The PDK used here is ASAP7 with modified .lib files: the timing, capacitance and power values were changed, while the .lef, .gds and wire RC files are unchanged. All results below are for the modified .lib, and differ from what the original PDK gives.

### config.mk
export PLATFORM = asap7
export DESIGN_NAME = countdown_controller
export DESIGN_NICKNAME = d
export VERILOG_FILES = /design/src/rtl/countdown_controller.sv
export SDC_FILE = /design/constraint.sdc
export NUM_CORES = 1
export LEC_CHECK = 0
export BUFFER_PORTS_ARGS = -buffer_cell BUFx3_ASAP7_75t_R
export CAP_MARGIN = 40
export CELL_PAD_IN_SITES_DETAIL_PLACEMENT = 1
export CELL_PAD_IN_SITES_GLOBAL_PLACEMENT = 1
export CORE_AREA = 1 1 7.3 7.5
export CORNER = WC
export CTS_CLUSTER_SIZE = 30
export DETAILED_ROUTE_END_ITERATION = 6
export DIE_AREA = 0 0 8.3 8.5
export PLACE_DENSITY = 0.79
export SLEW_MARGIN = 20
export SYNTH_ARGS = -nofsm -noshare
export SYNTH_HDL_FRONTEND = slang
export SYNTH_SLANG_ARGS = --single-unit
export WC_NLDM_LIB_FILES = /design/modified/asap7sc7p5t_AO_RVT_SS_nldm_211120.lib /design/modified/asap7sc7p5t_INVBUF_RVT_SS_nldm_220122.lib /design/modified/asap7sc7p5t_OA_RVT_SS_nldm_211120.lib /design/modified/asap7sc7p5t_SIMPLE_RVT_SS_nldm_211120.lib /design/modified/asap7sc7p5t_SEQ_RVT_SS_nldm_220123.lib
### constraint.sdc
# times in ps, capacitances in fF
create_clock -name clock -period 580 [get_ports clock]
set_input_delay 58 -clock clock [delete_from_list [all_inputs] [get_ports clock]]
set_output_delay 58 -clock clock [all_outputs]
set_load 1 [all_outputs]
### src/rtl/countdown_controller.sv
// Countdown sequencer: load/enable of the seconds counter,
// prescaler restart, pause/abort and multi-round runs.
// Optional: COUNTDOWN_AUTO_REPEAT_EN restarts the run after DONE.
module countdown_controller #(
  parameter int ROUNDS_WIDTH    = 4,
  parameter int DONE_HOLD_TICKS = 2
) (
  input  logic                    clock,
  input  logic                    reset,
  input  logic                    start,
  input  logic                    pause,
  input  logic                    abort,
  input  logic [ROUNDS_WIDTH-1:0] rounds,
  input  logic                    tick,
  input  logic                    count_zero,
  output logic                    count_load,
  output logic                    count_enable,
  output logic                    tick_clear,
  output logic [ROUNDS_WIDTH-1:0] rounds_left,
  output logic                    busy,
  output logic                    ledr9_finished,
  output logic [2:0]              db_state
);

  typedef enum logic [2:0] {
    IDLE      = 3'd0,
    LOAD      = 3'd1,
    RUN       = 3'd2,
    PAUSED    = 3'd3,
    ROUND_END = 3'd4,
    DONE      = 3'd5
  } state_t;

  localparam logic [ROUNDS_WIDTH-1:0] ONE = 1;
  localparam logic [3:0] HOLD_LAST = 4'(DONE_HOLD_TICKS - 1);

  state_t                  state;
  logic [3:0]              hold;
  logic                    start_q;
  logic                    start_rise;
  logic [ROUNDS_WIDTH-1:0] rounds_init;

  assign start_rise  = start & ~start_q;
  assign rounds_init = (rounds == '0) ? ONE : rounds;

  // Sequencing of the countdown run; abort always wins over pause/tick/start.
  always_ff @(posedge clock) begin
    if (reset) begin
      state       <= IDLE;
      rounds_left <= '0;
      hold        <= '0;
      start_q     <= 1'b1;
    end else begin
      start_q <= start;
      case (state)
        IDLE: begin
          if (!abort && start_rise) begin
            rounds_left <= rounds_init;
            state       <= LOAD;
          end
        end
        LOAD: begin
          if (abort) begin
            rounds_left <= '0;
            state       <= IDLE;
          end else begin
            state <= RUN;
          end
        end
        RUN: begin
          if (abort) begin
            rounds_left <= '0;
            state       <= IDLE;
          end else if (pause) begin
            state <= PAUSED;
          end else if (tick && count_zero) begin
            state <= ROUND_END;
          end
        end
        PAUSED: begin
          if (abort) begin
            rounds_left <= '0;
            state       <= IDLE;
          end else if (!pause) begin
            state <= RUN;
          end
        end
        ROUND_END: begin
          if (abort) begin
            rounds_left <= '0;
            state       <= IDLE;
          end else begin
            rounds_left <= rounds_left - ONE;
            hold        <= '0;
            state       <= (rounds_left == ONE) ? DONE : LOAD;
          end
        end
        DONE: begin
          if (abort) begin
            rounds_left <= '0;
            hold        <= '0;
            state       <= IDLE;
          end else if (start_rise) begin
            rounds_left <= rounds_init;
            hold        <= '0;
            state       <= LOAD;
          end else if (tick) begin
            if (hold == HOLD_LAST) begin
              hold <= '0;
`ifdef COUNTDOWN_AUTO_REPEAT_EN
              rounds_left <= rounds_init;
              state       <= LOAD;
`else
              state       <= IDLE;
`endif
            end else begin
              hold <= hold + 4'd1;
            end
          end
        end
        default: begin
          rounds_left <= '0;
          hold        <= '0;
          state       <= IDLE;
        end
      endcase
    end
  end

  // Outputs decoded from the registered state only.
  always_comb begin
    count_load     = 1'b0;
    count_enable   = 1'b0;
    tick_clear     = 1'b0;
    busy           = 1'b0;
    ledr9_finished = 1'b0;
    case (state)
      IDLE: begin
        count_load = 1'b1;
        tick_clear = 1'b1;
      end
      LOAD: begin
        count_load = 1'b1;
        tick_clear = 1'b1;
        busy       = 1'b1;
      end
      RUN: begin
        count_enable = 1'b1;
        busy         = 1'b1;
      end
      PAUSED: begin
        tick_clear = 1'b1;
        busy       = 1'b1;
      end
      ROUND_END: begin
        busy = 1'b1;
      end
      DONE: begin
        ledr9_finished = 1'b1;
      end
      default: begin
        count_load = 1'b1;
        tick_clear = 1'b1;
      end
    endcase
  end

  assign db_state = state;

endmodule

### asap7_excerpts/config.mk
# Excerpt of asap7/config.mk
# A value set with ?= is a default, which the design's own settings replace.
export DONT_USE_CELLS          = *x1p*_ASAP7* *xp*_ASAP7*
export DONT_USE_CELLS          += SDF* ICG*
export IO_PLACER_H             ?= M4
export IO_PLACER_V             ?= M5
export MIN_ROUTING_LAYER       ?= M2
export MIN_CLK_ROUTING_LAYER   ?= M4
export MAX_ROUTING_LAYER       ?= M7
### asap7_excerpts/tech.lef
# Excerpt of asap7/lef/asap7_tech_1x_201209.lef
LAYER M1
  TYPE ROUTING ;
  DIRECTION VERTICAL ;
  PITCH 0.036 ;
  WIDTH 0.018 ;
END M1
LAYER M2
  TYPE ROUTING ;
  DIRECTION HORIZONTAL ;
  WIDTH 0.018 ;
  PITCH 0.045 0.036 ;
END M2
LAYER M3
  TYPE ROUTING ;
  DIRECTION VERTICAL ;
  PITCH 0.036 ;
  WIDTH 0.018 ;
END M3
LAYER M4
  TYPE ROUTING ;
  DIRECTION HORIZONTAL ;
  PITCH 0.048 ;
  WIDTH 0.024 ;
END M4
LAYER M5
  TYPE ROUTING ;
  DIRECTION VERTICAL ;
  PITCH 0.048 ;
  WIDTH 0.024 ;
END M5
LAYER M6
  TYPE ROUTING ;
  DIRECTION HORIZONTAL ;
  PITCH 0.064 ;
  WIDTH 0.032 ;
END M6
LAYER M7
  TYPE ROUTING ;
  DIRECTION VERTICAL ;
  PITCH 0.064 ;
  WIDTH 0.032 ;
  TYPE ROUTING ;
  DIRECTION VERTICAL ;
END M7
# Excerpt of asap7/lef/asap7sc7p5t_28_R_1x_220121a.lef
SITE asap7sc7p5t
  CLASS CORE ;
  SIZE 0.054 BY 0.270 ;
END asap7sc7p5t
### asap7_excerpts/setRC.tcl
# Excerpt of asap7/setRC.tcl
# kohm/um and fF/um, for estimates until the routed wires are extracted.
set_layer_rc -layer M2 -resistance 4.62311E-02 -capacitance 1.84542E-01
set_layer_rc -layer M3 -resistance 3.63251E-02 -capacitance 1.53955E-01
set_layer_rc -layer M4 -resistance 2.03083E-02 -capacitance 1.89434E-01
set_layer_rc -layer M5 -resistance 1.93005E-02 -capacitance 1.71593E-01
set_layer_rc -layer M6 -resistance 1.18619E-02 -capacitance 1.76146E-01
set_layer_rc -layer M7 -resistance 1.25311E-02 -capacitance 1.47030E-01
set_wire_rc -signal -resistance 3.23151E-02 -capacitance 1.73323E-01
set_wire_rc -clock -resistance 5.13971E-02 -capacitance 1.44549E-01
### asap7_excerpts/modified/cells.lib
/* modified .lib (not the original values) */
/* An excerpt, not the whole library; the values are the modified ones that the flow read. It holds,
   for a selection of cell families, the type with the most instances after synthesis of the first
   run. It also covers part of the worst setup path after layout of the first run. Some of that
   path's arcs have their delay table, with only the index points near the path's slews and loads.
   Where several tables fit an arc's edges, the slowest sets its delay; tables that set no delay on
   this path are left out. Further tables are examples, with their first few index points only. All
   files have the units and conditions of the first. Other cells, attributes and tables are omitted.
   */
/* /design/modified/asap7sc7p5t_AO_RVT_SS_nldm_211120.lib (modified) */
library (asap7sc7p5t_AO_RVT_SS_nldm_211120) {
  delay_model : table_lookup;
  capacitive_load_unit (1,ff);
  leakage_power_unit : "1pW";
  time_unit : "1ps";
  voltage_unit : "1V";
  nom_voltage : 0.63;
  lu_table_template (delay_template_7x7_x1) {
    variable_1 : input_net_transition;
    variable_2 : total_output_net_capacitance;
  }
  cell (AO21x1_ASAP7_75t_R) {
    area : 0.08748;
    pin (Y) {
      direction : output;
      function : "(A1 * A2) + (B)";
      max_capacitance : 46.08;
      timing () {
        related_pin : "B";
        timing_sense : positive_unate;
        timing_type : combinational;
        when : "(!A1 * A2)";
        cell_rise (delay_template_7x7_x1) {
          index_1 ("10, 20, 40");
          index_2 ("0.72, 1.44");
          values ( \
            "36.3039, 44.6315", \
            "42.2561, 50.5763", \
            "51.8438, 60.2821" \
          );
        }
      }
    }
    pin (A1) {
      direction : input;
      capacitance : 0.40646;
    }
    pin (A2) {
      direction : input;
      capacitance : 0.417319;
    }
    pin (B) {
      direction : input;
      capacitance : 0.418021;
    }
  }
  cell (AO21x2_ASAP7_75t_R) {
    area : 0.10206;
    pin (Y) {
      direction : output;
      function : "(A1 * A2) + (B)";
      max_capacitance : 92.16;
      timing () {
        related_pin : "A2";
        timing_sense : positive_unate;
        timing_type : combinational;
        cell_rise (delay_template_7x7_x1) {
          index_1 ("80, 160");
          index_2 ("1.44, 2.88");
          values ( \
            "84.6908, 94.6444", \
            "107.493, 117.429" \
          );
        }
      }
    }
    pin (A1) {
      direction : input;
      capacitance : 0.406813;
    }
    pin (A2) {
      direction : input;
      capacitance : 0.418452;
    }
    pin (B) {
      direction : input;
      capacitance : 0.418928;
    }
  }
  cell (AOI211x1_ASAP7_75t_R) {
    area : 0.17496;
    pin (Y) {
      direction : output;
      function : "(!A1 * !B * !C) + (!A2 * !B * !C)";
      max_capacitance : 46.08;
      timing () {
        related_pin : "A2";
        timing_sense : negative_unate;
        timing_type : combinational;
        cell_fall (delay_template_7x7_x1) {
          index_1 ("20, 40, 80");
          index_2 ("0.72, 1.44, 2.88");
          values ( \
            "42.9147, 54.0761, 75.6922", \
            "54.5529, 65.7498, 87.372", \
            "73.0685, 87.2106, 111.292" \
          );
        }
      }
    }
    pin (A1) {
      direction : input;
      capacitance : 0.600977;
    }
    pin (A2) {
      direction : input;
      capacitance : 0.665861;
    }
    pin (B) {
      direction : input;
      capacitance : 0.647892;
    }
    pin (C) {
      direction : input;
      capacitance : 0.714483;
    }
  }
  cell (AOI21x1_ASAP7_75t_R) {
    area : 0.11664;
    leakage_power () {
      value : 1085.26;
    }
    pin (Y) {
      direction : output;
      function : "(!A1 * !B) + (!A2 * !B)";
      max_capacitance : 23.04;
    }
    pin (A1) {
      direction : input;
      capacitance : 0.813265;
    }
    pin (A2) {
      direction : input;
      capacitance : 0.699428;
    }
    pin (B) {
      direction : input;
      capacitance : 0.842417;
    }
  }
}
/* /design/modified/asap7sc7p5t_INVBUF_RVT_SS_nldm_220122.lib (modified) */
library (asap7sc7p5t_INVBUF_RVT_SS_nldm_211120) {
  lu_table_template (delay_template_7x7_x1) {
    variable_1 : input_net_transition;
    variable_2 : total_output_net_capacitance;
  }
  cell (BUFx2_ASAP7_75t_R) {
    area : 0.0729;
    leakage_power () {
      value : 1659.59;
    }
    pin (Y) {
      direction : output;
      function : "A";
      max_capacitance : 92.16;
      timing () {
        related_pin : "A";
        timing_sense : positive_unate;
        timing_type : combinational;
        cell_rise (delay_template_7x7_x1) {
          index_1 ("5, 10, 20");
          index_2 ("1.44, 2.88, 5.76");
          values ( \
            "26.3597, 32.0812, 42.5146", \
            "28.4085, 34.1556, 44.4817", \
            "32.2888, 37.984, 48.4271" \
          );
        }
      }
    }
    pin (A) {
      direction : input;
      capacitance : 0.460915;
    }
  }
  cell (INVx1_ASAP7_75t_R) {
    area : 0.04374;
    leakage_power () {
      value : 388.937;
    }
    pin (Y) {
      direction : output;
      function : "!A";
      max_capacitance : 46.08;
      timing () {
        related_pin : "A";
        timing_sense : negative_unate;
        timing_type : combinational;
        cell_rise (delay_template_7x7_x1) {
          index_1 ("5, 10");
          index_2 ("0.72, 1.44");
          values ( \
            "10.7309, 15.7932", \
            "12.6419, 17.7391" \
          );
        }
      }
    }
    pin (A) {
      direction : input;
      capacitance : 0.677156;
    }
  }
}
/* /design/modified/asap7sc7p5t_OA_RVT_SS_nldm_211120.lib (modified) */
library (asap7sc7p5t_OA_RVT_SS_nldm_211120) {
  lu_table_template (delay_template_7x7_x1) {
    variable_1 : input_net_transition;
    variable_2 : total_output_net_capacitance;
  }
  power_lut_template (power_template_7x7_x1) {
    variable_1 : input_transition_time;
    variable_2 : total_output_net_capacitance;
  }
  cell (OA21x2_ASAP7_75t_R) {
    area : 0.10206;
    leakage_power () {
      value : 2146.28;
    }
    pin (Y) {
      direction : output;
      function : "(A1 * B) + (A2 * B)";
      max_capacitance : 92.16;
      timing () {
        related_pin : "A1";
        timing_sense : positive_unate;
        timing_type : combinational;
        cell_rise (delay_template_7x7_x1) {
          index_1 ("5, 10, 20");
          index_2 ("1.44, 2.88, 5.76");
          values ( \
            "33.821, 40.3194, 51.6618", \
            "35.5358, 42.0432, 53.3893", \
            "39.4024, 45.8788, 57.2335" \
          );
        }
      }
      internal_power () {
        related_pin : "B";
        when : "(!A1 * A2)";
        rise_power (power_template_7x7_x1) {
          index_1 ("5, 10, 20");
          index_2 ("1.44, 2.88");
          values ( \
            "0.0977343, 0.102028", \
            "0.0963669, 0.100509", \
            "0.0940573, 0.0978082" \
          );
        }
      }
    }
    pin (A1) {
      direction : input;
      capacitance : 0.410404;
    }
    pin (A2) {
      direction : input;
      capacitance : 0.434339;
    }
    pin (B) {
      direction : input;
      capacitance : 0.425286;
    }
  }
}
/* /design/modified/asap7sc7p5t_SIMPLE_RVT_SS_nldm_211120.lib (modified) */
library (asap7sc7p5t_SIMPLE_RVT_SS_nldm_211120) {
  lu_table_template (delay_template_7x7_x1) {
    variable_1 : input_net_transition;
    variable_2 : total_output_net_capacitance;
  }
  power_lut_template (power_template_7x7_x1) {
    variable_1 : input_transition_time;
    variable_2 : total_output_net_capacitance;
  }
  cell (AND3x1_ASAP7_75t_R) {
    area : 0.08748;
    leakage_power () {
      value : 1296.71;
    }
    pin (Y) {
      direction : output;
      function : "(A * B * C)";
      max_capacitance : 46.08;
    }
    pin (A) {
      direction : input;
      capacitance : 0.455394;
    }
    pin (B) {
      direction : input;
      capacitance : 0.42424;
    }
    pin (C) {
      direction : input;
      capacitance : 0.423585;
    }
  }
  cell (AND5x1_ASAP7_75t_R) {
    area : 0.11664;
    pin (Y) {
      direction : output;
      function : "(A * B * C * D * E)";
      max_capacitance : 368.64;
      timing () {
        related_pin : "B";
        timing_sense : positive_unate;
        timing_type : combinational;
        cell_rise (delay_template_7x7_x1) {
          index_1 ("20, 40");
          index_2 ("5.76, 11.52");
          values ( \
            "137.431, 194.902", \
            "144.498, 201.914" \
          );
        }
      }
    }
    pin (A) {
      direction : input;
      capacitance : 0.39925;
    }
    pin (B) {
      direction : input;
      capacitance : 0.359461;
    }
    pin (C) {
      direction : input;
      capacitance : 0.358362;
    }
    pin (D) {
      direction : input;
      capacitance : 0.358123;
    }
    pin (E) {
      direction : input;
      capacitance : 0.38968;
    }
  }
  cell (NAND2x1_ASAP7_75t_R) {
    area : 0.08748;
    leakage_power () {
      value : 979.104;
    }
    pin (Y) {
      direction : output;
      function : "(!A) + (!B)";
      max_capacitance : 46.08;
      internal_power () {
        related_pin : "B";
        rise_power (power_template_7x7_x1) {
          index_1 ("5, 10, 20");
          index_2 ("0.72, 1.44");
          values ( \
            "0.0975454, 0.100597", \
            "0.0935393, 0.0973596", \
            "0.0904283, 0.092489" \
          );
        }
      }
    }
    pin (A) {
      direction : input;
      capacitance : 1.08213;
    }
    pin (B) {
      direction : input;
      capacitance : 1.0816;
    }
  }
  cell (NAND3x1_ASAP7_75t_R) {
    area : 0.16038;
    pin (Y) {
      direction : output;
      function : "(!A) + (!B) + (!C)";
      max_capacitance : 46.08;
      timing () {
        related_pin : "C";
        timing_sense : negative_unate;
        timing_type : combinational;
        cell_rise (delay_template_7x7_x1) {
          index_1 ("80, 160");
          index_2 ("1.44, 2.88");
          values ( \
            "64.0575, 77.8147", \
            "88.0951, 106.744" \
          );
        }
      }
    }
    pin (A) {
      direction : input;
      capacitance : 1.4102;
    }
    pin (B) {
      direction : input;
      capacitance : 1.3702;
    }
    pin (C) {
      direction : input;
      capacitance : 1.30956;
    }
  }
  cell (NOR2x1_ASAP7_75t_R) {
    area : 0.08748;
    leakage_power () {
      value : 730.366;
    }
    pin (Y) {
      direction : output;
      function : "(!A * !B)";
      max_capacitance : 46.08;
      timing () {
        related_pin : "A";
        timing_sense : negative_unate;
        timing_type : combinational;
        cell_rise (delay_template_7x7_x1) {
          index_1 ("5, 10, 20");
          index_2 ("0.72, 1.44, 2.88");
          values ( \
            "20.3593, 27.1484, 40.5785", \
            "22.7421, 29.5816, 43.0669", \
            "26.8672, 33.7578, 47.3252" \
          );
        }
      }
    }
    pin (A) {
      direction : input;
      capacitance : 0.959009;
    }
    pin (B) {
      direction : input;
      capacitance : 0.974767;
    }
  }
  cell (OR3x1_ASAP7_75t_R) {
    area : 0.08748;
    leakage_power () {
      value : 1009.46;
    }
    pin (Y) {
      direction : output;
      function : "(A) + (B) + (C)";
      max_capacitance : 46.08;
      timing () {
        related_pin : "A";
        timing_sense : positive_unate;
        timing_type : combinational;
        cell_rise (delay_template_7x7_x1) {
          index_1 ("5, 10");
          index_2 ("0.72, 1.44");
          values ( \
            "28.1062, 35.2264", \
            "30.6542, 37.8095" \
          );
        }
      }
    }
    pin (A) {
      direction : input;
      capacitance : 0.631556;
    }
    pin (B) {
      direction : input;
      capacitance : 0.587538;
    }
    pin (C) {
      direction : input;
      capacitance : 0.588138;
    }
  }
  cell (XNOR2x2_ASAP7_75t_R) {
    area : 0.16038;
    leakage_power () {
      value : 3378.36;
    }
    pin (Y) {
      direction : output;
      function : "(A * B) + (!A * !B)";
      max_capacitance : 92.16;
      timing () {
        related_pin : "A";
        timing_sense : positive_unate;
        timing_type : combinational;
        when : "B";
        cell_rise (delay_template_7x7_x1) {
          index_1 ("5, 10, 20");
          index_2 ("1.44, 2.88, 5.76");
          values ( \
            "33.8372, 40.0819, 50.8716", \
            "35.2415, 41.4883, 52.2791", \
            "38.0092, 44.2446, 55.0387" \
          );
        }
      }
    }
    pin (A) {
      direction : input;
      capacitance : 1.01948;
    }
    pin (B) {
      direction : input;
      capacitance : 0.970434;
    }
  }
}
/* /design/modified/asap7sc7p5t_SEQ_RVT_SS_nldm_220123.lib (modified) */
library (asap7sc7p5t_SEQ_RVT_SS_nldm_220123) {
  lu_table_template (delay_template_7x7) {
    variable_1 : input_net_transition;
    variable_2 : total_output_net_capacitance;
  }
  power_lut_template (passive_power_template_7x1) {
    variable_1 : input_transition_time;
  }
  cell (DFFHQNx1_ASAP7_75t_R) {
    area : 0.2916;
    leakage_power () {
      value : 2361.18;
    }
    pin (QN) {
      direction : output;
      function : "IQN";
      max_capacitance : 46.08;
      timing () {
        related_pin : "CLK";
        timing_sense : non_unate;
        timing_type : rising_edge;
        cell_rise (delay_template_7x7) {
          index_1 ("20, 40");
          index_2 ("0.72, 1.44");
          values ( \
            "123.472, 136.14", \
            "134.758, 147.425" \
          );
        }
      }
    }
    pin (CLK) {
      direction : input;
      capacitance : 0.446638;
      internal_power () {
        when : "(!D * !QN)";
        fall_power (passive_power_template_7x1) {
          index_1 ("5, 10");
          values ( \
            "0.234677, 0.233583" \
          );
        }
      }
    }
    pin (D) {
      direction : input;
      capacitance : 0.524726;
    }
    ff (IQN,IQNN) {
      clocked_on : "CLK";
      next_state : "!D";
    }
  }
}
The following results are with the modified .lib, not the original.
# [Word-level counts from Yosys, hierarchy flattened]
# Index checks and enable logic that the tools add are counted.
[totals] register_bits=12 elab_cells=69 output_inout_bits=12
[classes] n_bitwise=3 eq_ne=15 add_sub_neg=2 muxes=32 n_reduce_logical=13
[op_table] operator="2-to-1 mux 4 bit" count=11
[op_table] operator="2-to-1 mux 3 bit" count=12
[op_table] operator="one-hot mux 3 bit (6 select lines)" count=1
[op_table] operator="one-hot mux 4 bit (4 select lines)" count=1
[op_table] operator="inequality test 4 bit (second input constant)" count=3
[op_table] operator="one-hot mux 4 bit (3 select lines)" count=1
[op_table] operator="OR reduction 4 bit" count=3
[op_table] operator="== test 4 x 1 -> 1 bit (second input constant)" count=2
[op_table] operator="== test 3 x 2 -> 1 bit (second input constant)" count=2
[op_table] operator="== test 3 bit (second input constant)" count=2
[op_table] operator="inequality test 3 bit (second input constant)" count=2
[op_table] operator="AND reduction 3 bit" count=2
[op_table] operator="OR reduction 3 bit" count=2
[op_table] operator="2-to-1 mux 1 bit" count=5
[op_table] operator="AND reduction 5 bit" count=1
[op_table] operator="adder 4 x 1 -> 4 bit (second input constant)" count=1
[op_table] operator="logical NOT 4 bit" count=1
[op_table] operator="inequality test 2 bit (second input constant)" count=2
[op_table] operator="subtractor 4 x 1 -> 4 bit (second input constant)" count=1
[op_table] operator="== test 3 x 1 -> 1 bit (second input constant)" count=1
[op_table] operator="logical NOT 3 bit" count=1
[op_table] operator="logical AND 1 bit" count=2
[op_table] operator="2-to-1 mux 2 bit" count=1
[op_table] operator="inequality test 2 x 1 -> 1 bit (second input constant)" count=1
[op_table] operator="3 further kinds" count=4

# [Logic depth before layout (Yosys ltp)]
# Gate-level depths: netlist of the first run.
[logic_depth] ltp_word=6 ltp_mapped=8

# [Worst setup path after synthesis of the first run]
# Ideal clock, no wire load.
[synth_timing] kind="register -> register" start="register state[0], in the netlist db_state[0]" end="register state[1], in the netlist db_state[1]" stages_incl_launch_ff=8 path_buffers=2 setup_slack_ps=-34.1 required_ps=534.2 arrival_time_ps=568.2 cell_sequence="DFFHQNx1 -> BUFx12f -> AOI211x1 -> NAND3x1 -> AO21x2 -> AND5x1 -> AO21x1 -> BUFx3"
[synth_via] elab_chain_len=3
[synth_rtl] item="start, declared" line_no="37" text="state_t state;"
[synth_rtl] item="start signal, assigned" line_no="95" text="state <= (rounds_left == ONE) ? DONE : LOAD;"
[synth_rtl] item="== test 3 bit (tied with other cells)" line_no="55" text="case (state)"
[synth_rtl] item="inequality test 4 bit (no source line) (tied with other cells)"
[synth_rtl] item="AND reduction 5 bit (no source line)"
# Several ways; a longest one is shown, not always the timed one.
# A chain may end at the register's enable or synchronous reset.

# [Worst setup path after layout of the first run]
[layout_timing] start="register start_q" end="register state[1], in the netlist db_state[1]"
[layout_via] elab_chain_len=5
[layout_rtl] item="start, declared" line_no="39" text="logic start_q;"
[layout_rtl] item="start signal, assigned" line_no="54" text="start_q <= start;"
[layout_rtl] item="NOT 1 bit *" line_no="43" text="assign start_rise = start & ~start_q;"
[layout_rtl] item="bitwise AND 1 bit *" line_no="43"
[layout_rtl] item="2-to-1 mux 3 bit / logical AND 1 bit (equally long branches)" line_no="103, 57"
[layout_rtl] item="2-to-1 mux 3 bit / inequality test 2 bit (equally long branches)"
[layout_rtl] item="one-hot mux 3 bit (6 select lines) / AND reduction 5 bit (equally long branches)"
# Mark *: on every way between the ends. The rest lies on a longest branch, timed or not.

# [The excerpt's cells in the synthesized netlist of the first run]
[synth_cells_by_type] cell_type="DFFHQNx1" count=12 total_area_um2=3.499
[synth_cells_by_type] cell_type="INVx1" count=12 total_area_um2=0.525
[synth_cells_by_type] cell_type="OA21x2" count=8 total_area_um2=0.816
[synth_cells_by_type] cell_type="NAND2x1" count=8 total_area_um2=0.700
[synth_cells_by_type] cell_type="NOR2x1" count=7 total_area_um2=0.612
[synth_cells_by_type] cell_type="BUFx2" count=7 total_area_um2=0.510
[synth_cells_by_type] cell_type="AND3x1" count=5 total_area_um2=0.437
[synth_cells_by_type] cell_type="OR3x1" count=5 total_area_um2=0.437
[synth_cells_by_type] cell_type="XNOR2x2" count=4 total_area_um2=0.642
[synth_cells_by_type] cell_type="AOI21x1" count=4 total_area_um2=0.467
[synth_cells_by_type] cell_type="AO21x1" count=4 total_area_um2=0.350
[synth_cells_by_type] cell_type="AOI211x1" count=3 total_area_um2=0.525
[synth_cells_by_type] cell_type="AND5x1" count=3 total_area_um2=0.350
[synth_cells_by_type] cell_type="NAND3x1" count=2 total_area_um2=0.321
[synth_cells_by_type] cell_type="AO21x2" count=1 total_area_um2=0.102
[synth_cells_by_type] cell_type="types not in the excerpt (16)" count=35 total_area_um2=4.112
[synth_cells_by_type] cell_type="total" count=120 total_area_um2=14.405

# [Worst setup path after layout of the first run, arc by arc]
# With extracted wires. A load is pins plus wire; the timer also models wire resistance, so a delay can differ from the table's value at that load.
[layout_launch] kind="register -> register" launch_clk_at_ps=64.9
[layout_path_arcs] cell_type="DFFHQNx1" arc="CLK->QN" edge_in_out="rise->rise" input_wire_delay_ps=0.0 input_transition_ps=37.9 output_load_fF=1.40 cell_delay_ps=145.4
[layout_path_arcs] cell_type="AOI211x1" arc="A2->Y" edge_in_out="rise->fall" input_wire_delay_ps=0.1 input_transition_ps=63.1 output_load_fF=2.19 cell_delay_ps=90.0
[layout_path_arcs] cell_type="NAND3x1" arc="C->Y" edge_in_out="fall->rise" input_wire_delay_ps=0.3 input_transition_ps=108.3 output_load_fF=2.54 cell_delay_ps=84.2
[layout_path_arcs] cell_type="AO21x2" arc="A2->Y" edge_in_out="rise->rise" input_wire_delay_ps=0.4 input_transition_ps=91.6 output_load_fF=1.64 cell_delay_ps=89.3
[layout_path_arcs] cell_type="AND5x1" arc="B->Y" edge_in_out="rise->rise" input_wire_delay_ps=0.1 input_transition_ps=37.8 output_load_fF=0.57 cell_delay_ps=92.0
[layout_path_arcs] cell_type="AO21x1" arc="B->Y" edge_in_out="rise->rise" input_wire_delay_ps=0.0 input_transition_ps=37.3 output_load_fF=0.63 cell_delay_ps=49.5
[layout_path_end] arrival_time_ps=616.4 required_ps=616.2 setup_slack_ps=-0.2

The following results are with the modified .lib, not the original.
==> results of run 1 <==
-- final timing paths --
kind                start          end  slack [ps]
setup reg to reg  start_q  db_state[1]        -0.2
hold / removal      reset  db_state[0]          10
hold reg to reg   hold[3]      hold[3]         180
setup / recovery  start_q  db_state[1]        -0.2
-- layout by cell type, fill, tap and decap left out, types with 3 or more instances in the layout --
master	count
BUFx6f	3
XNOR2x2	4
INVx1	12
NOR2x1	7
BUFx3	33
AND3x1	5
DFFHQNx1	12
OA211x2	7
NAND2x1	8
AOI211x1	3
BUFx2	3
AO21x1	4
AND4x1	3
OR3x1	5
OA21x2	8
AOI21x1	4
-- worst reg2reg max path, stage by stage (launching register included) --
cell      delay, ps
DFFHQNx1        145
AOI211x1         90
NAND3x1          84
AO21x2           90
AND5x1           92
AO21x1           50
-- power by group through the flow --
stage | registers, uW | clock network [uW] | logic [uW]
floorplan | 19.5 | 0 | 61.2
global placement | 19.8 | 0 | 76.5
detailed placement | 20.0 | 0 | 78.0
CTS | 19.5 | 10.8 | 78.4
global route | 19.9 | 11.3 | 84.5
finish | 19.5 | 10.5 | 80.0
-- area by class of cell --
| cell class | count | area, um^2 | share of cell area [%] |
|---|---|---|---|
| Multi-Input combinational cell | 80 | 8.95 | 49.6 |
| Sequential cell | 12 | 3.50 | 19.4 |
| Timing Repair Buffer | 36 | 3.32 | 18.4 |
| Tap cell | 46 | 1.34 | 7.44 |
| Inverter | 13 | 0.583 | 3.23 |
| Clock buffer | 4 | 0.335 | 1.86 |
-- cell families after synthesis --
kind of cell / share of synthesized area, %
AND/OR/NAND/NOR: 28.6
AO/OA/AOI/OAI: 27.7
buffers and inverters: 14.9
flip-flops: 24.3
XOR/XNOR: 4.45
-- flip-flops by register name (all words and copies together) (netlist names) --
signal and cells:
start_q 1, hold 4, rounds_left 4, db_state 3
-- repair_timing --
item	in CTS	in global routing
setup buffers	0	3
hold buffers	0	0
setup endpoints to repair	0	2
gates resized for setup	0	1
-- through the flow --
| stage | cells | hold slack (ps) |
|---|---|---|
| after floorplan | 120 | 48.6 |
| after global placement | 184 | 91.8 |
| after detailed placement | 184 | 90.9 |
| after CTS | 188 | 5.80 |
| after global routing | 191 | 10.4 |
| final | 191 | 10.1 |
-- layer usage --
metal	track usage [%]	vias up	share of wire [%]
M1	-	471	-
M3	12.5	53	51
M7	0	-	0
M4	2.26	14	6.2
M6	0	0	0
M5	1.86	0	3.1
M2	12.7	638	39
==> qor.yml, run 1 <==
critical_path:
  cp_slowest_stage_delay_ps: 145
  critPathRequiredTime_ps: 616
  crit_cells: 5
  crit_fanout: 4
  path_cells: "AOI211x1 > NAND3x1 > AO21x2 > AND5x1 > AO21x1"
  reg2regPathDepth: 5
  path_class: "flop to flop"
  critPathBufInv: 0
  crit_path_top_delay_cell: "DFFHQNx1"
  cp_top_family: "compound AO/OA/AOI/OAI gates"
  worstSetupStartpointType: "flop"
  crit_path_end_kind: "flop"
  cp.arrival_ps: 616
timing:
  fin_skew_ps: 4.94
  hold_viol: 0
  setup_viol: 1
  fmax_mhz: 1720
  max-slew-margin-rel_pct: 61.7
  period_minus_slack_ps: 580
  worst_pin_slew_ps: 122
  slew_violations: 0
  finalSetupTns_ps: -0.182
  setup_ws_ps: -0.182
  post-route-period-util_pct: 100
  grt_setup_unrepaired: "true"
min_path:
  whs_path_depth: 2
  hp-class: "primary input to flop"
floorplan:
  start_util_pct: 37.0
  die_h_um: 8.50
  die_area_um2: 70.6
  rows: 23
  core-area_um2: 38.9
  die_w_um: 8.30
  io_pins: 23
power_and_ir_drop:
  vdd_drop_max_uv: 1040
  pwr-share-seq_pct: 17.7
  pwr_density_cell_mw_per_mm2: 6100
  swShare_pct: 48.4
  power_switching_uw: 53.3
  power_uw: 110
  p_clk_share_pct: 9.5
  p_comb_share_pct: 72.8
  p_int_uw: 56.5
  p_leak_uw: 0.189
logic_synthesis:
  synth_top_cell_area_share_pct: 24.3
  ys_seq_elements: 12
  async_flop_share_pct: 0
  yosysUniqueCellTypes: 31
  yosysSeqAreaShare_pct: 24.3
  synthTopCellsByCount: "12 x DFFHQNx1, 12 x INVx1, 8 x NAND2x1, 8 x OA21x2"
  synth_largest_area_cell: "DFFHQNx1"
  synth-main-ff-cell: "DFFHQNx1"
  ys_warn_count: 1
  syn-instance-count: 120
  syn-num-nets: 131
  syn_area_per_cell_um2: 0.120
  synth.area.top_cells: "DFFHQNx1 24%, OA211x2 5.7%, OA21x2 5.7%"
  syn-cell-area_um2: 14.4
detailed_routing:
  m3_length_um: 167
  post-route-drc-count: 0
  wl_m4_um: 20
  drt-initial-drc-count: 23
  wire_per_inst_um: 1.70
  ant_nets: 0
  vias: 1176
  viasPerCell: 6.16
  wl_m2_um: 127
  drtPass1Iterations: 2
  drt_wl_total_um: 325
clocking:
  htree_levels: 1
  cts_tree: "done"
  clk_pin_slew_worst_paths_ps: 38
  clock_sinks: 12
  clockBufferDepth: 2
  clockRootBuffer: "BUFx2"
  cts_buffers: 3
  clkLatencyLatePin_ps: 66
layout:
  final_util_pct: 46.4
  drive_gt1_share_pct: 49.7
  fill_cells: 277
  layout-area-overhead-vs-synth_pct: 25.2
  nNetsFinal: 157
  insertedDiodeCount: 0
  final_area_um2: 18.0
global_route:
  track_usage_pct: 6.06
  grt_max_degree: 15
  grt_pass1_wl_um: 536
  grt_pass1_vias: 1129
  grt.overflow.total: 0
outcome:
  violations: "negative setup slack"
  outcome: "finished with violations"
place:
  dp_slack_ps: 10.6
  postPlaceCellArea_um2: 17.4
  portBuffers: 22
  place_congestion: 0.477
  place_hpwl_um: 259
flow_run:
  max_cap_viol_count: 0
Note: power is estimated with default switching activity, not from simulation.
==> run 2, diff against run 1 <==
--- a/config.mk
+++ b/config.mk
@@ -5,16 +5,17 @@
 export SDC_FILE = /design/constraint.sdc
 export NUM_CORES = 1
 export LEC_CHECK = 0
+export ABC_AREA = 1
 export BUFFER_PORTS_ARGS = -buffer_cell BUFx3_ASAP7_75t_R
 export CAP_MARGIN = 40
 export CELL_PAD_IN_SITES_DETAIL_PLACEMENT = 1
 export CELL_PAD_IN_SITES_GLOBAL_PLACEMENT = 1
-export CORE_AREA = 1 1 7.3 7.5
+export CORE_AREA = 1 1 7.8 6.6
 export CORNER = WC
 export CTS_CLUSTER_SIZE = 30
 export DETAILED_ROUTE_END_ITERATION = 6
-export DIE_AREA = 0 0 8.3 8.5
-export PLACE_DENSITY = 0.79
+export DIE_AREA = 0 0 8.8 7.6
+export PLACE_DENSITY = 0.88
 export SLEW_MARGIN = 20
 export SYNTH_ARGS = -nofsm -noshare
 export SYNTH_HDL_FRONTEND = slang
==> constraint.sdc (replaced) <==
# times in ps, capacitances in fF
create_clock -name clock -period 695 [get_ports clock]
set_input_delay 69.5 -clock clock [delete_from_list [all_inputs] [get_ports clock]]
set_output_delay 69.5 -clock clock [all_outputs]
set_load 1 [all_outputs]
The following results are with the modified .lib, not the original.
==> qor.yml, run 2 <==
timing:
  grt_setup_unrepaired: "false"
  finalSetupTns_ps: 0
  period_minus_slack_ps: 617
  setup_viol: 0
  worst_pin_slew_ps: 175
  fmax_mhz: 1620
  hold_viol: 0
  slew_violations: 0
  post-route-period-util_pct: 88.8
  max-slew-margin-rel_pct: 45.2
  fin_skew_ps: 4.33
logic_synthesis:
  syn_area_per_cell_um2: 0.120
  yosysSeqAreaShare_pct: 21.7
  ys_warn_count: 1
  syn-num-nets: 146
  ys_seq_elements: 12
  synthTopCellsByCount: "22 x INVx1, 17 x OAI21x1, 13 x NAND2x1, 12 x DFFHQNx1, 12 x NOR2x1"
  synth.area.top_cells: "DFFHQNx1 22%, OAI21x1 12%, OAI22x1 7.2%"
  async_flop_share_pct: 0
  synth-main-ff-cell: "DFFHQNx1"
  syn-cell-area_um2: 16.1
  synth_most_common_cell: "INVx1"
  synth_largest_area_cell: "DFFHQNx1"
  yosysUniqueCellTypes: 28
  syn-instance-count: 135
  synth_top_cell_area_share_pct: 21.7
power_and_ir_drop:
  power_uw: 85.4
  p_comb_share_pct: 68.3
  p_int_uw: 36.8
  pwr_density_cell_mw_per_mm2: 4560
  p_leak_uw: 0.171
  swShare_pct: 56.7
  power_switching_uw: 48.4
  p_clk_share_pct: 9.7
  pwr-share-seq_pct: 22.0
  vdd_drop_max_uv: 1040
layout:
  insertedDiodeCount: 0
  final_cells: 194
  drive_gt1_share_pct: 33.1
  layout-area-overhead-vs-synth_pct: 15.9
  nNetsFinal: 166
  layout_commonest_cell: "BUFx3"
  layout_common_cells: "25 x BUFx3, 22 x INVx1, 17 x OAI21x1, 13 x NAND2x1, 12 x NOR2x1"
critical_path:
  cp_top_family: "flip-flops"
  cp.arrival_ps: 649
  cp_slowest_stage_delay_ps: 239
  crit_path_end_kind: "flop"
  crit_fanout: 8
  path_cells: "NAND2x1 > INVx1 > AO21x1 > INVx1 > OAI21x1 > OAI21x1 > INVx1 > NOR2x1"
  crit_path_top_delay_cell: "DFFHQNx2"
  worstSetupStartpointType: "flop"
  worst_path_most_repeated_cell: "INVx1"
  critPathBufInv: 3
  r2r_slack_ps: 78
  path_class: "flop to flop"
  critPathRequiredTime_ps: 727
global_route:
  grt_pass1_wl_um: 494
  track_usage_pct: 5.90
  grt.overflow.total: 0
  grt_max_degree: 11
  grt_pass1_vias: 1164
clocking:
  cts_buffers: 3
  htree_levels: 1
  clockBufferDepth: 2
  clockRootBuffer: "BUFx2"
  clk_pin_slew_worst_paths_ps: 40
  clock_sinks: 12
  cts_tree: "done"
  clkLatencyLatePin_ps: 66
  post-cts-setup-buffers: 0
  cts_resized: 0
  hold_buffers: 0
floorplan:
  io_pins: 23
  rows: 20
  start_util_pct: 44.3
  die_area_um2: 66.9
  die_w_um: 8.80
  core-area_um2: 36.5
  die_h_um: 7.60
min_path:
  hp-class: "primary input to flop"
detailed_routing:
  wire_per_inst_um: 1.49
  drt_wl_total_um: 289
  drt-initial-drc-count: 16
  drtPass1Iterations: 2
  viasPerCell: 5.61
  post-route-drc-count: 0
  ant_nets: 0
  vias: 1088
outcome:
  outcome: "complete, no violations"
place:
  portBuffers: 22
  dp.cells: 190
  place_hpwl_um: 254
  place_congestion: 0.496
flow_run:
  max_cap_viol_count: 0
[run 2: tightest hold or removal path, stage by stage]
cell     delay, ps
BUFx3           26
AOI21x1         22
OA21x2          29
[run 2: logic make-up after synthesis]
kind of cell,after synthesis,synth area share (%)
AO/OA/AOI/OAI,37,27.4
XOR/XNOR,5,4.97
buffers and inverters,36,15.1
flip-flops,12,21.7
AND/OR/NAND/NOR,45,30.9
[run 2: power groups by stage]
stage	sequential (uW)	combinational, uW	clock (uW)
after global routing	19.3	62.2	8.86
after floorplan	15.1	53.5	0
final	18.8	58.3	8.27
after global placement	19.1	57.6	0
after CTS	18.9	59.2	8.41
after detailed placement	19.3	59.0	0
[run 2: worst paths after layout]
path,from,to,depth (start not counted)
setup / recovery,db_state[1],hold[3],8
hold / removal,reset,rounds_left[1],3
setup reg to reg,db_state[1],hold[3],8
hold reg to reg,rounds_left[3],rounds_left[3],1
[run 2: layout make-up]
| cell class | instances | area [um^2] |
|---|---|---|
| fillers | 269 | 17.7 |
| multi-input cells | 87 | 10.2 |
| flip-flops and latches | 12 | 3.53 |
| repair buffers | 25 | 2.19 |
| inverters | 26 | 1.33 |
| well taps | 40 | 1.17 |
| clock buffers | 4 | 0.292 |
[run 2: through the flow]
step           setup slack, ps  cell area [um^2]  hold slack (ps)  util (%)
2_1_floorplan              187              16.1             93.4         -
3_3_place_gp              94.7              18.4              123      50.5
3_5_place_dp              82.2              18.4              123      50.5
4_1_cts                   76.4              18.7             35.8      51.3
5_1_grt                   53.5              18.7             36.4      51.3
6_report                  77.6              18.7             37.8      51.3
[run 2: routing by layer]
| layer | GRT usage, % | wire length (um) |
|---|---|---|
| M7 | 0 | 0 |
| M6 | 0 | 0 |
| M5 | 2.22 | 12 |
| M4 | 1.79 | 20 |
| M3 | 13.5 | 151 |
| M2 | 11.0 | 104 |
